**src/rtl/tt_um_accelshark_psg_writer.sv**
```systemverilog
// Nybble-serial register writer for a PSG control port.
// One host byte write becomes a strobe sequence: an optional address nybble,
// the low data nybble, the high data nybble, then a repeated high-nybble strobe
// that makes the receiver commit the assembled byte. Every strobe is followed
// by GAP_CYCLES idle cycles.
module tt_um_accelshark_psg_writer #(
  parameter int unsigned GAP_CYCLES = 1,  // 0..15
  parameter int unsigned ADDR_CACHE = 1
) (
  input  logic       clk,
  input  logic       rst_n,
  input  logic       ena,
  input  logic       req_valid,
  input  logic [3:0] req_addr,
  input  logic [7:0] req_data,
  output logic       req_ready,
  output logic       strobe,
  output logic       address,
  output logic       data_high,
  output logic [3:0] da,
  output logic       done
);

  typedef enum logic [2:0] {
    StIdle,
    StAddr,
    StDlo,
    StDhi,
    StCommit,
    StGap
  } state_e;

  // Gap counter is loaded with the count of gap cycles still to follow the first one.
  localparam logic [3:0] GapLast = (GAP_CYCLES == 0) ? 4'd0 : 4'(GAP_CYCLES - 1);

  state_e     state_q, state_d;
  state_e     nxt_q, nxt_d;  // strobe state to enter once the gap expires
  logic [3:0] gap_q, gap_d;
  logic [3:0] addr_q, addr_d;
  logic [7:0] data_q, data_d;
  logic [3:0] cache_addr_q, cache_addr_d;
  logic       cache_vld_q, cache_vld_d;
  logic       strobe_q, strobe_d;
  logic       address_q, address_d;
  logic       data_high_q, data_high_d;
  logic [3:0] da_q, da_d;
  logic       done_q, done_d;

  logic       cache_hit;
  logic       step;
  state_e     step_st;
  logic       launch;
  state_e     launch_st;

  assign cache_hit = (ADDR_CACHE != 0) && cache_vld_q && (req_addr == cache_addr_q);

  // Next-state: sequence the strobes, insert gaps, and preload the outputs of
  // the strobe being launched so they are registered.
  always_comb begin
    state_d      = state_q;
    nxt_d        = nxt_q;
    gap_d        = gap_q;
    addr_d       = addr_q;
    data_d       = data_q;
    cache_addr_d = cache_addr_q;
    cache_vld_d  = cache_vld_q;
    strobe_d     = strobe_q;
    address_d    = address_q;
    data_high_d  = data_high_q;
    da_d         = da_q;
    done_d       = done_q;
    step         = 1'b0;
    step_st      = StIdle;
    launch       = 1'b0;
    launch_st    = StIdle;

    // With ena low nothing moves; the held strobe/done are masked at the ports
    // so a paused strobe is re-issued for a full cycle when ena returns.
    if (ena) begin
      strobe_d = 1'b0;
      done_d   = 1'b0;
      unique case (state_q)
        StIdle: begin
          if (req_valid) begin
            addr_d    = req_addr;
            data_d    = req_data;
            launch    = 1'b1;
            launch_st = cache_hit ? StDlo : StAddr;
          end
        end
        StAddr: begin
          cache_addr_d = addr_q;
          cache_vld_d  = 1'b1;
          step         = 1'b1;
          step_st      = StDlo;
        end
        StDlo: begin
          step    = 1'b1;
          step_st = StDhi;
        end
        StDhi: begin
          step    = 1'b1;
          step_st = StCommit;
        end
        StCommit: begin
          done_d  = 1'b1;
          step    = 1'b1;
          step_st = StIdle;
        end
        StGap: begin
          if (gap_q == 4'd0) begin
            state_d   = nxt_q;
            launch    = (nxt_q != StIdle);
            launch_st = nxt_q;
          end else begin
            gap_d = gap_q - 4'd1;
          end
        end
        default: state_d = StIdle;
      endcase

      if (step) begin
        if (GAP_CYCLES == 0) begin
          state_d   = step_st;
          launch    = (step_st != StIdle);
          launch_st = step_st;
        end else begin
          state_d = StGap;
          nxt_d   = step_st;
          gap_d   = GapLast;
        end
      end

      if (launch) begin
        state_d  = launch_st;
        strobe_d = 1'b1;
        unique case (launch_st)
          StAddr: begin
            address_d   = 1'b1;
            data_high_d = 1'b0;
            da_d        = addr_d;
          end
          StDlo: begin
            address_d   = 1'b0;
            data_high_d = 1'b0;
            da_d        = data_d[3:0];
          end
          StDhi, StCommit: begin
            address_d   = 1'b0;
            data_high_d = 1'b1;
            da_d        = data_d[7:4];
          end
          default: strobe_d = 1'b0;
        endcase
      end
    end
  end

  // State register; reset abandons any write in flight and drops the cache.
  always_ff @(posedge clk or negedge rst_n) begin
    if (!rst_n) begin
      state_q      <= StIdle;
      nxt_q        <= StIdle;
      gap_q        <= 4'd0;
      addr_q       <= 4'd0;
      data_q       <= 8'd0;
      cache_addr_q <= 4'd0;
      cache_vld_q  <= 1'b0;
      strobe_q     <= 1'b0;
      address_q    <= 1'b0;
      data_high_q  <= 1'b0;
      da_q         <= 4'd0;
      done_q       <= 1'b0;
    end else begin
      state_q      <= state_d;
      nxt_q        <= nxt_d;
      gap_q        <= gap_d;
      addr_q       <= addr_d;
      data_q       <= data_d;
      cache_addr_q <= cache_addr_d;
      cache_vld_q  <= cache_vld_d;
      strobe_q     <= strobe_d;
      address_q    <= address_d;
      data_high_q  <= data_high_d;
      da_q         <= da_d;
      done_q       <= done_d;
    end
  end

  assign req_ready = ena && (state_q == StIdle);
  assign strobe    = strobe_q && ena;
  assign done      = done_q && ena;
  assign address   = address_q;
  assign data_high = data_high_q;
  assign da        = da_q;

endmodule

```
**config.mk**
```make
export PLATFORM = asap7
export DESIGN_NAME = tt_um_accelshark_psg_writer
export DESIGN_NICKNAME = d
export VERILOG_FILES = /design/src/rtl/tt_um_accelshark_psg_writer.sv
export SDC_FILE = /design/constraint.sdc
export NUM_CORES = 1
export LEC_CHECK = 0
export ABC_AREA = 1
export BUFFER_PORTS_ARGS = -buffer_cell BUFx2_ASAP7_75t_R
export CORE_ASPECT_RATIO = 1.4
export CORE_MARGIN = 0.5
export CORE_UTILIZATION = 30
export CORNER = BC
export DETAILED_ROUTE_END_ITERATION = 10
export REMOVE_ABC_BUFFERS = 1
export SLEW_MARGIN = 40
export SYNTH_ARGS = -nofsm -noshare
export SYNTH_HDL_FRONTEND = slang
export SYNTH_SLANG_ARGS = --single-unit
```
**constraint.sdc**
```tcl
# times in ps, capacitances in fF
create_clock -name clk -period 253 [get_ports clk]
set_clock_uncertainty 15 [all_clocks]
set_input_delay 25.3 -clock clk [delete_from_list [all_inputs] [get_ports clk]]
set_output_delay 25.3 -clock clk [all_outputs]
set_load 10 [all_outputs]
```
After elaboration in Yosys (flattened, before gate mapping)
Index checks and enable logic that the tools add are counted.
{"block": "word_totals", "reg_bits": 35, "input_bits": 16, "out_inout_bits": 9, "wordCells": 79}
{"block": "op_classes", "add_sub_neg": 1, "n_eq_ne": 13, "n_mux": 29, "n_reduce_logical": 24}
{"op": "$mux W4", "n": 5}
{"op": "$mux W8", "n": 2}
{"op": "$mux W3", "n": 5}
{"op": "$reduce_and A3 Y1", "n": 5}
{"op": "$eq A3 B2 Y1 const B", "n": 4}
{"op": "$pmux W3 S2", "n": 2}
{"op": "$pmux W4 S3", "n": 1}
{"op": "$eq A3 B3 Y1 const B", "n": 3}
{"op": "$pmux W3 S3", "n": 1}
{"op": "$mux W1", "n": 8}
{"op": "$reduce_or A4 Y1", "n": 2}
{"op": "$eq A3 B1 Y1 const B", "n": 2}
{"op": "$pmux W1 S2", "n": 3}
{"op": "$reduce_bool A2 Y1", "n": 3}
{"op": "$reduce_bool A3 Y1", "n": 2}
{"op": "$reduce_or A5 Y1", "n": 1}
{"op": "$eq A4 B4 Y1", "n": 1}
{"op": "$logic_and A1 B1 Y1", "n": 4}
{"op": "$logic_not A4 Y1", "n": 1}
{"op": "$mux W2", "n": 2}
{"op": "$ne A4 B4 Y1 const B", "n": 1}
{"op": "$reduce_and A2 Y1", "n": 2}
{"op": "$reduce_or A2 Y1", "n": 2}
{"op": "$sub A4 B1 Y4 const B", "n": 1}
{"op": "4 further kinds", "n": 4}

Longest topological paths before layout
Gate-level depths: netlist of the first run.
{"block": "logic_depth", "depth_word": 10, "depth_mapped": 11, "depth_no_buf": 11}

Least setup slack after synthesis of the first run
Ideal clock, no wire load.
{"block": "synth_timing", "path_kind": "register to register", "from": "register state_q[2]", "to": "register da_q[0] (netlist: da[0])", "setup_time_ps": 15.1, "arrival_ps": 243.4, "required_time_ps": 222.9, "slack_ps": -20.5, "stages_incl_launch_ff": 12, "path_buffers": 0, "synth_period_minus_slack_ps": 273.5, "path_cell_list": "DFFASRHQNx1 > INVx4 > AND3x4 > NAND2x2 > NOR2x1 > AOI21x1 > NAND2x1 > AOI21x1 > OAI21x1 > NAND2x2 > INVx4 > OAI21x1"}
{"block": "synth_between", "elab_chain_cells": 7, "word_cells_on_any_way": 16, "classes_between": "eq/ne (5); mux (7); reduce/logical (4)"}
{"element": "start: declaration", "line": "36", "text": "state_e state_q, state_d;"}
{"element": "start signal: assignment", "line": "162", "text": "state_q <= StIdle;"}
{"element": "start signal: assignment", "line": "175", "text": "state_q <= state_d;"}
{"element": "$eq A3 B3 Y1 / $logic_not A3 Y1 (equally long branches)", "line": "82", "text": "unique case (state_q)"}
{"element": "$pmux W3 S2", "line": "82"}
{"element": "$mux W3", "line": "79", "text": "if (ena) begin"}
{"element": "$eq A3 B2 Y1 / $eq A3 B3 Y1 (equally long branches)", "line": "137", "text": "unique case (launch_st)"}
{"element": "$reduce_or A2 Y1"}
{"element": "$reduce_bool A3 Y1 (no line)"}
{"element": "$reduce_and A3 Y1 (no line)"}
{"element": "end signal: assignment", "line": "172", "text": "da_q <= 4'd0;"}
{"element": "end signal: assignment", "line": "185", "text": "da_q <= da_d;"}
{"element": "end: declaration", "line": "46", "text": "logic [3:0] da_q, da_d;"}
Parallel ways exist; a longest one is shown, timed or not. The select of a mux whose other input is x is not followed.
A chain may end at the register's enable or synchronous reset.

Worst setup path in the final report of the first run
{"block": "layout_timing", "from": "register state_q[0]", "to": "register da_q[3] (netlist: da[3])"}
The elaborated chain is that of the path after synthesis.

==> results of run 1 <==
-- per-layer routing --
layer	vias up	routed length (µm)
M1	894	-
M2	1231	227
M3	77	308
M4	19	27
M5	0	15
M6	0	0
M7	-	0
-- final timing paths --
check	start	end	slack (ps)
min	req_data[3]	data_q[3]$_DFFE_PN0P_	2
max	state_q[0]$_DFFE_PN0P_	da[3]$_DFFE_PN0P_	10
max in group asynchronous	rst_n	cache_vld_q$_DFFE_PN0P_	198
min reg2reg	data_high$_DFFE_PN0P_	data_high$_DFFE_PN0P_	24
min in group asynchronous	rst_n	data_high$_DFFE_PN0P_	2
max reg2reg	state_q[0]$_DFFE_PN0P_	da[3]$_DFFE_PN0P_	10
-- power by group through the flow --
| stage | logic (µW) | registers (µW) | clock network (µW) |
|---|---|---|---|
| global route | 837 | 406 | 165 |
| floorplan | 665 | 404 | 0 |
| CTS | 795 | 401 | 160 |
| detailed placement | 784 | 407 | 0 |
| finish | 798 | 400 | 157 |
| global placement | 781 | 405 | 0 |
-- repair_timing --
item                                    in CTS  in global routing
pin swaps                                    0                  3
hold endpoints to repair                    41                  1
endpoints found under the setup margin       4                  4
hold buffers                                 7                  1
setup buffers                                1                  2
cloned                                       0                  0
-- worst min-delay path, cell delays in order --
cell	delay (ps)
BUFx2	10
AO21x1	17
AO21x1	17
-- layout by cell type (no fill, tap or decap), types with 6 or more instances in the layout --
cell type,instances
DFFASRHQNx1,35
AND2x2,6
BUFx2,33
BUFx3,14
AND3x1,7
OAI21x1,13
OA21x2,11
NOR2x1,34
NAND2x2,6
NAND2x1,20
TIEHIx1,35
AO21x1,26
NOR3x1,6
INVx1,39
AOI21x1,6
-- state kept, by name, summed over array words and instances (netlist names), 3 cells and up --
register,count
data_q,8
addr_q,4
cache_addr_q,4
da,4
gap_q,4
nxt_q,3
state_q,3
-- per-stage QoR --
stage | cells | hold slack (ps) | setup TNS (ps)
after floorplan | 270 | -6.60 | -306
after global placement | 396 | 25.0 | 0
after detailed placement | 396 | 24.2 | 0
after CTS | 412 | 0.209 | 0
after global routing | 415 | 0.252 | 0
final | 415 | 1.77 | 0
-- logic make-up (layout without fill, tap and decap cells) --
family,after synthesis,after routing,synth area share [%]
other,1,35,0.134
DFF,35,35,40.8
AOI/OAI and AO/OA,62,62,19.8
buffers and inverters,50,98,7.98
xor gates and xnor gates,5,5,2.55
and+or+nand+nor,90,90,28.8
-- final cells by class --
type | count | area share [%]
clock buffers | 8 | 2.29
inverters | 43 | 4.94
multi-input cells | 157 | 40.8
flip-flops and latches | 35 | 32.6
well taps | 90 | 6.45
tie cells | 35 | 3.76
repair buffers | 47 | 9.10
==> metrics.yaml, run 1 <==
antenna_cells: 0
busiest_layer: "M2"
switching_share_pct: 44.6
htreeDepth: 2
power_uw: 1360
ys.flop_type: "DFFASRHQNx1"
hold_class: "in2reg"
slowest_stage: "DFFASRHQNx1"
syn_area_per_cell_um2: 0.134
finalHoldViolations: 0
drive_gt1_share_pct: 28.0
ff_latch_area_um2: 13.3
grt_pass1_wl_um: 982
synthCells: 243
core-area_um2: 106
critPathBufInv: 2
io_buffer_count: 24
cts_made_buffers: 5
power_density_nw_per_um2: 33300
synthTopCellsByCount: "39 x INVx1, 35 x DFFASRHQNx1, 34 x NOR2x1"
synthTopCellsByArea: "DFFASRHQNx1 41%, NOR2x1 9.1%, AO21x1 7.0%"
dpl_cell_area_um2: 38.9
slew_violations: 0
irDropWorstVdd_uv: 5220
grt_usage_pct: 5.85
tightestPinTransition_ps: 121
syn_area_um2: 32.5
clockRootBuffer: "BUFx4"
globalplace.congestion: 0.560
intPower_uw: 751
synth_most_common_cell: "INVx1"
worst_slack_ps: 9.90
start_util_pct: 30.6
ys_seq_area_share_pct: 40.8
crit_path_end_kind: "register"
synth.top_cell.area_share_pct: 40.8
vias_per_cell: 5.35
rows: 45
cts_resized: 0
clock_latency_ps: 41
finalCritPeriodShare_pct: 96.1
rsz0062_at_grt: "no"
die-area_um2: 131
grt_pass1_vias: 2162
cts_tree: "done"
firstDrtPassIters: 2
multiInputGateArea_um2: 16.6
wl_per_cell_um: 1.39
yosysTopAreaCell: "DFFASRHQNx1"
area_growth_pct: 25.1
vias: 2221
setup-violations-final: 0
required_ps: 265
critical_path.max_fanout: 4
drc: 0
min_path_cells: 3
drv_cap: 0
fp.dieW_um: 9.80
hpwl_um: 454
leakage_uw: 0.0199
detail-route-antenna-nets: 0
netlist-cell-type-count: 29
grt_overflow: 0
yosysWarningCount: 1
async_reset_ff_share_pct: 100
nFillCells: 546
ys_ff_latch: 35
power_frac_clock_pct: 11.6
power.switching_uw: 604
use_m3_pct: 12.5
cts.sinks: 35
clk_pin_slew_ps: 16
clockBufferDepth: 2
fin_area_um2: 40.7
post-place-ws_ps: 2.37
period_minus_slack_ps: 243
fin_util_pct: 38.3
wl_um: 578
crit_chain: "INVx2 > AND3x4 > NAND2x2 > NOR2x1 > AOI21x1 > NAND2x1 > NOR2x2 > OAI21x1 > BUFx3 > NAND3x1 > OAI21x1"
max_stage_delay_ps: 53
critical_path_depth: 11
status: "finished, final reports clean"
io_pins: 25
grt_max_degree: 36
critPathLaunchType: "register"
slew_headroom_pct: 62.1
drt_iter0_markers: 40
die-height_um: 13.3
cp.arrival_ps: 255
combPwrFrac_pct: 58.9
critPathKind: "reg2reg"
r2r_cells: 11
use_m2_pct: 12.5
fin_nets: 340
crit_family: "simple AND/OR/NAND/NOR gates"
seqPwrFrac_pct: 29.5
crit_top_cell: "OAI21x1"
gr-usage-m4_pct: 1.20
fmax_mhz: 4110
Note: power is estimated with default switching activity, not from simulation.
==> run 2: changes to the inputs <==
- CORE_ASPECT_RATIO: 1.4 -> not set
- SETUP_SLACK_MARGIN: not set -> 20.0
==> metrics.yaml, run 2 (synthesized netlist as in run 1, its figures left out) <==
max_stage_delay_ps: 58  # +5 ps
hpwl_um: 442  # -2.6%
crit_path_end_kind: "register"
rsz0062_at_grt: "yes"
intPower_uw: 761  # +1.4%
wl_um: 560  # -3.1%
antenna_cells: 0  # unchanged
critPathBufInv: 3  # +1
final_cell_mix: "39 x BUFx2, 37 x INVx1, 35 x DFFASRHQNx1, 35 x TIEHIx1, 33 x NOR2x1"
combPwrFrac_pct: 61.0  # +2.1 points
wl_per_cell_um: 1.36  # -2.2%
cts.sinks: 35  # unchanged
clockRootBuffer: "BUFx2"
dpl_cell_area_um2: 38.4  # -1.3%
critical_path.max_fanout: 4  # unchanged
power.switching_uw: 612  # +1.3%
crit_family: "simple AND/OR/NAND/NOR gates"
switching_share_pct: 44.6  # about the same
die-height_um: 11.4  # -14%
setup-violations-final: 0  # unchanged
finalHoldViolations: 1  # +1
grt_overflow: 0  # unchanged
firstDrtPassIters: 4  # +2
vias: 2254  # +1.5%
irDropWorstVdd_uv: 8350  # +60%
slew_headroom_pct: 64.0  # +1.8 points
worst_slack_ps: 13.7  # +3.77 ps
start_util_pct: 30.6  # about the same
grt_pass1_wl_um: 967  # -1.5%
fin_nets: 350  # +2.9%
htreeDepth: 2  # unchanged
grt_max_degree: 36  # unchanged
whs_ps: -0.304  # -2.07 ps
fp.dieW_um: 11.4  # +16%
critPathKind: "reg2reg"
cp.arrival_ps: 250  # -5 ps
violations: "negative hold slack"
core-area_um2: 106  # about the same
clock_latency_ps: 39  # -2 ps
setup-tns-final_ps: 0  # unchanged
grt_pass1_vias: 2251  # +4.1%
fin_area_um2: 41.1  # +1.0%
io_buffer_count: 24  # unchanged
power_density_nw_per_um2: 33400  # +0.36%
drv_cap: 0  # unchanged
required_ps: 264  # about the same
rows: 38  # -16%
grt_usage_pct: 5.56  # -0.29 points
slowest_stage: "DFFASRHQNx1"
crit_path_start: "state_q[2]$_DFFE_PN0P_"
leakage_uw: 0.0208  # +4.5%
power_frac_clock_pct: 10.0  # -1.6 points
largest_register_ffs: 8  # unchanged
critPathLaunchType: "register"
detail-route-antenna-nets: 0  # unchanged
fin_util_pct: 38.6  # +0.35 points
drive_gt1_share_pct: 31.3  # +3.3 points
top_register: "data_q"
io_pins: 25  # unchanged
fmax_mhz: 4180  # +1.6%
slew_violations: 0  # unchanged
status: "finished, violations left"
cts_tree: "done"
final_common_cell: "BUFx2"
vias_per_cell: 5.48  # +2.5%
area_growth_pct: 26.4
finalCritPeriodShare_pct: 94.6  # -1.5 points
drt_iter0_markers: 44  # +10%
cts_made_buffers: 5  # unchanged
nFillCells: 551  # +0.92%
clockBufferDepth: 2  # unchanged
tightestPinTransition_ps: 115  # -5.91 ps
clk_pin_slew_ps: 24  # +8 ps
drc: 0  # unchanged
r2r_start: "state_q[2]$_DFFE_PN0P_"
period_minus_slack_ps: 239  # -3.77 ps
die-area_um2: 130  # -0.23%
hold_class: "in2async"
seqPwrFrac_pct: 28.9  # -0.6 points
globalplace.congestion: 0.550  # -1.8%
crit_chain: "INVx4 > AND3x4 > NAND2x2 > NOR2x2 > AOI21x1 > BUFx3 > NOR2x2 > OAI21x1 > BUFx3 > NAND3x1 > OAI21x1"
post-place-ws_ps: 6.72  # +4.35 ps
run 2: changes by cell type in the layout (fill, tap and decap cells not counted), sizes merged:
cell  delta
BUF     +10
run 2: layer usage:
layer / routed length (µm) / up-vias / global-route usage, %
M7: 0 / - / 0
M5: 14 / 0 / 1.59
M3: 286 / 89 / 11.6
M2: 224 / 1231 / 12.3
M1: - / 914 / -
M4: 36 / 20 / 1.57
M6: 0 / 0 / 0
run 2: worst paths after layout:
kind                       cells after the start  slack (ps)                      to
max reg2reg                                   11          14       da[3]$_DFFE_PN0P_
max                                           11          14       da[3]$_DFFE_PN0P_
min in group clk                               3           2   addr_q[1]$_DFFE_PN0P_
max in group asynchronous                      2         199  state_q[2]$_DFFE_PN0P_
min                                            2        -0.3   data_q[4]$_DFFE_PN0P_
min reg2reg                                    1          24     address$_DFFE_PN0P_
run 2: final cells by class:
cell class              count  area (µm²)  area share (%)
clock buffers               8       0.787            1.92
inverters                  43        2.04            4.97
multi-input cells         157        16.7            40.6
flip-flops and latches     35        13.3            32.3
well taps                  76        2.22            5.39
tie cells                  35        1.53            3.72
repair buffers             57        4.56            11.1
run 2: worst reg2reg max path, stage delays in order, from the launching register on:
cell	delay (ps)
DFFASRHQNx1	58
INVx4	9
AND3x4	23
NAND2x2	13
NOR2x2	10
AOI21x1	18
BUFx3	18
NOR2x2	10
OAI21x1	16
BUFx3	21
NAND3x1	10
OAI21x1	7
run 2: power by group through the flow:
stage	Combinational, µW	Sequential, µW	Clock (µW)
finish	838	398	138
global route	877	404	145
CTS	812	400	140
detailed placement	781	406	0
global placement	774	405	0
floorplan	665	404	0
run 2: through the flow:
step,std cells,total power [µW],hold slack (ps)
CTS,402,1350,0.351
floorplan,270,1070,-6.60
finish,411,1370,-0.304
global route,411,1430,0.832
global placement,381,1180,24.1
detailed placement,381,1190,23.9
run 2: timing repair:
| action | CTS | global route |
|---|---|---|
| setup buffers | 6 | 7 |
| pin swaps | 7 | 6 |
| endpoints found under the setup margin | 6 | 7 |
| hold buffers | 7 | 2 |
| gates resized for setup | 2 | 2 |
| endpoints found under the hold margin | 41 | 2 |
==> run 3: changes to the inputs <==
- ABC_AREA: 1 -> not set
- CTS_CLUSTER_DIAMETER: not set -> 15
==> metrics.yaml, run 3 <==
busiest_layer: "M2"
power_density_nw_per_um2: 33300  # -0.30%
clock_latency_ps: 38  # about the same
vias: 2372  # +5.2%
detail-route-antenna-nets: 0  # unchanged
vias_per_cell: 6.05  # +10%
hpwl_um: 476  # +7.7%
use_m3_pct: 11.8  # +0.20 points
die-height_um: 11.5  # +0.61%
synth-adder-area-share_pct: 0  # unchanged
cts_made_buffers: 5  # unchanged
yosysWarningCount: 1  # unchanged
synth_most_common_cell: "DFFASRHQNx1"
post-place-ws_ps: 21.5  # +14.8 ps
use_m2_pct: 14.7  # +2.5 points
clockBufferDepth: 2  # unchanged
whs_ps: 0.493  # +0.797 ps
ff_latch_area_um2: 13.3  # unchanged
grt_usage_pct: 6.04  # +0.48 points
wl_per_cell_um: 1.61  # +18%
fin_util_pct: 37.5  # -1.2 points
dpl_cell_area_um2: 37.9  # -1.3%
worst_slack_ps: 24.9  # +11.2 ps
finalCritPeriodShare_pct: 90.2  # -4.4 points
drive_gt1_share_pct: 32.0  # +0.62 points
drc: 0  # unchanged
fin_nets: 332  # -5.1%
cts_tree: "done"
nFillCells: 564  # +2.4%
synth.top_cell.area_share_pct: 40.2  # -0.54 points
synthTopCellsByArea: "DFFASRHQNx1 40%, NAND2x1 6.9%, AO21x1 6.1%"
final_cell_mix: "44 x BUFx2, 35 x DFFASRHQNx1, 35 x TIEHIx1, 26 x NAND2x1, 24 x INVx1"
antenna_cells: 0  # unchanged
critPathLaunchType: "register"
final_common_cell: "BUFx2"
tightestPinTransition_ps: 120  # +5.21 ps
top_register: "data_q"
leakage_uw: 0.0203  # -2.3%
synth_compound_area_share_pct: 24.8  # +5.0 points
synth_comb_area_leader: "simple AND/OR/NAND/NOR gates"
syn_area_um2: 33.0  # +1.3%
fin_area_um2: 40.1  # -2.6%
multiInputGateArea_um2: 17.2  # +3.1%
clockRootBuffer: "BUFx2"
irDropWorstVdd_uv: 7680  # -8.0%
period_minus_slack_ps: 228  # -11.2 ps
slew_violations: 0  # unchanged
io_buffer_count: 24  # unchanged
rsz0062_at_grt: "yes"
fmax_mhz: 4380  # +4.9%
core-area_um2: 107  # +0.52%
crit_path_end_kind: "register"
rows: 38  # unchanged
finalHoldViolations: 0  # -1
grt_pass1_wl_um: 1040  # +7.4%
ys_ff_latch: 35  # unchanged
drt_iter0_markers: 64  # +45%
syn_area_per_cell_um2: 0.139  # +3.5%
critPathKind: "reg2reg"
synthTopCellsByCount: "35 x DFFASRHQNx1, 26 x NAND2x1, 24 x INVx1"
start_util_pct: 30.8  # +0.25 points
globalplace.congestion: 0.535  # -2.7%
slew_headroom_pct: 62.4  # -1.6 points
largest_register_ffs: 8  # unchanged
cts.sinks: 35  # unchanged
drv_cap: 0  # unchanged
yosysTopAreaCell: "DFFASRHQNx1"
area_growth_pct: 21.5
synthCells: 238  # -2.1%
hold_class: "in2async"
synth-xor-area-share_pct: 0.973  # -1.6 points
wl_um: 630  # +13%
grt_pass1_vias: 2234  # -0.76%
htreeDepth: 2  # unchanged
gr-usage-m4_pct: 1.75  # +0.18 points
cp.arrival_ps: 240  # -10 ps
grt_overflow: 0  # unchanged
required_ps: 265  # about the same
status: "finished, final reports clean"
critical_path.max_fanout: 10  # +6
async_reset_ff_share_pct: 100  # unchanged
die-area_um2: 132  # +1.2%
setup-violations-final: 0  # unchanged
synthSimpleGateAreaFrac_pct: 26.2  # -2.6 points
firstDrtPassIters: 3  # -1
grt_max_degree: 36  # unchanged
ys.flop_type: "DFFASRHQNx1"
clk_pin_slew_ps: 23  # about the same
fp.dieW_um: 11.5  # +0.61%
netlist-cell-type-count: 36  # +24%
io_pins: 25  # unchanged
ys_seq_area_share_pct: 40.2  # -0.54 points
[run 3: changes by cell type in the layout (fill, tap and decap cells not counted), moves of 5 or more]
cell     before  now
NAND2x2       6    0
BUFx3        23   12
AOI22x1       0    6
BUFx2        39   44
NAND2x1      20   26
OR2x2         0    6
INVx1        37   24
OAI21x1      13    4
AND3x1        6   17
NOR2x1       33    7
AND4x1        0    8
[run 3: power by group]
part	switching [µW]	leakage (µW)	total [µW]	internal, µW
combinational	431	0.0155	772	341
sequential	83.3	0.00415	420	337
clock	71.2	0.000598	142	71.0
total	586	0.0203	1330	749
[run 3: stage by stage]
| step | power (µW) | instances | setup TNS [ps] |
|---|---|---|---|
| finish | 1330 | 392 | 0 |
| global route | 1380 | 392 | 0 |
| CTS | 1330 | 390 | 0 |
| detailed placement | 1190 | 368 | 0 |
| global placement | 1180 | 368 | 0 |
| floorplan | 1050 | 257 | -426 |
[run 3: final cells by class]
cell class / count / share of cell area (%)
Tie cell: 35 / 3.82
Multi-Input combinational cell: 163 / 43.0
Timing Repair Buffer: 52 / 10.0
Clock buffer: 7 / 1.93
Sequential cell: 35 / 33.1
Inverter: 24 / 2.62
Tap cell: 76 / 5.53
[run 3: layer usage]
metal	up-vias	wire, µm
M4	21	31
M5	0	10
M6	0	0
M1	943	-
M7	-	0
M3	75	315
M2	1333	272
[run 3: path summary, 6_finish.rpt]
| path | from | end | slack [ps] | depth (start not counted) |
|---|---|---|---|---|
| min in group clk | req_data[4] | data_q[4]$_DFFE_PN0P_ | 2 | 4 |
| hold / removal | rst_n | gap_q[0]$_DFFE_PN0P_ | 0.5 | 2 |
| setup reg to reg | state_q[2]$_DFFE_PN0P_ | da[3]$_DFFE_PN0P_ | 25 | 6 |
| setup / recovery | state_q[2]$_DFFE_PN0P_ | da[3]$_DFFE_PN0P_ | 25 | 6 |
| max in group asynchronous | rst_n | addr_q[3]$_DFFE_PN0P_ | 197 | 2 |
| hold reg to reg | gap_q[3]$_DFFE_PN0P_ | gap_q[3]$_DFFE_PN0P_ | 23 | 1 |
[run 3: logic make-up after synthesis]
group | count (synthesis)
compound gates | 72
xor+xnor | 2
buf+inv | 39
flops | 35
other cells | 1
simple gates | 89
[run 3: repair_timing]
item / CTS / global route
setup buffers: 0 / 1
gates cloned: 0 / 0
endpoints found under the hold margin: 46 / 1
hold buffers: 15 / 1
resized for setup: 1 / 3
endpoints found under the setup margin: 1 / 3
[run 3: worst max-delay path, stage by stage, from the launching register on]
cell,delay [ps]
DFFASRHQNx1,54
AND4x1,37
BUFx3,26
NOR2x1,16
OR3x2,35
NAND2x1,11
OA31x2,21
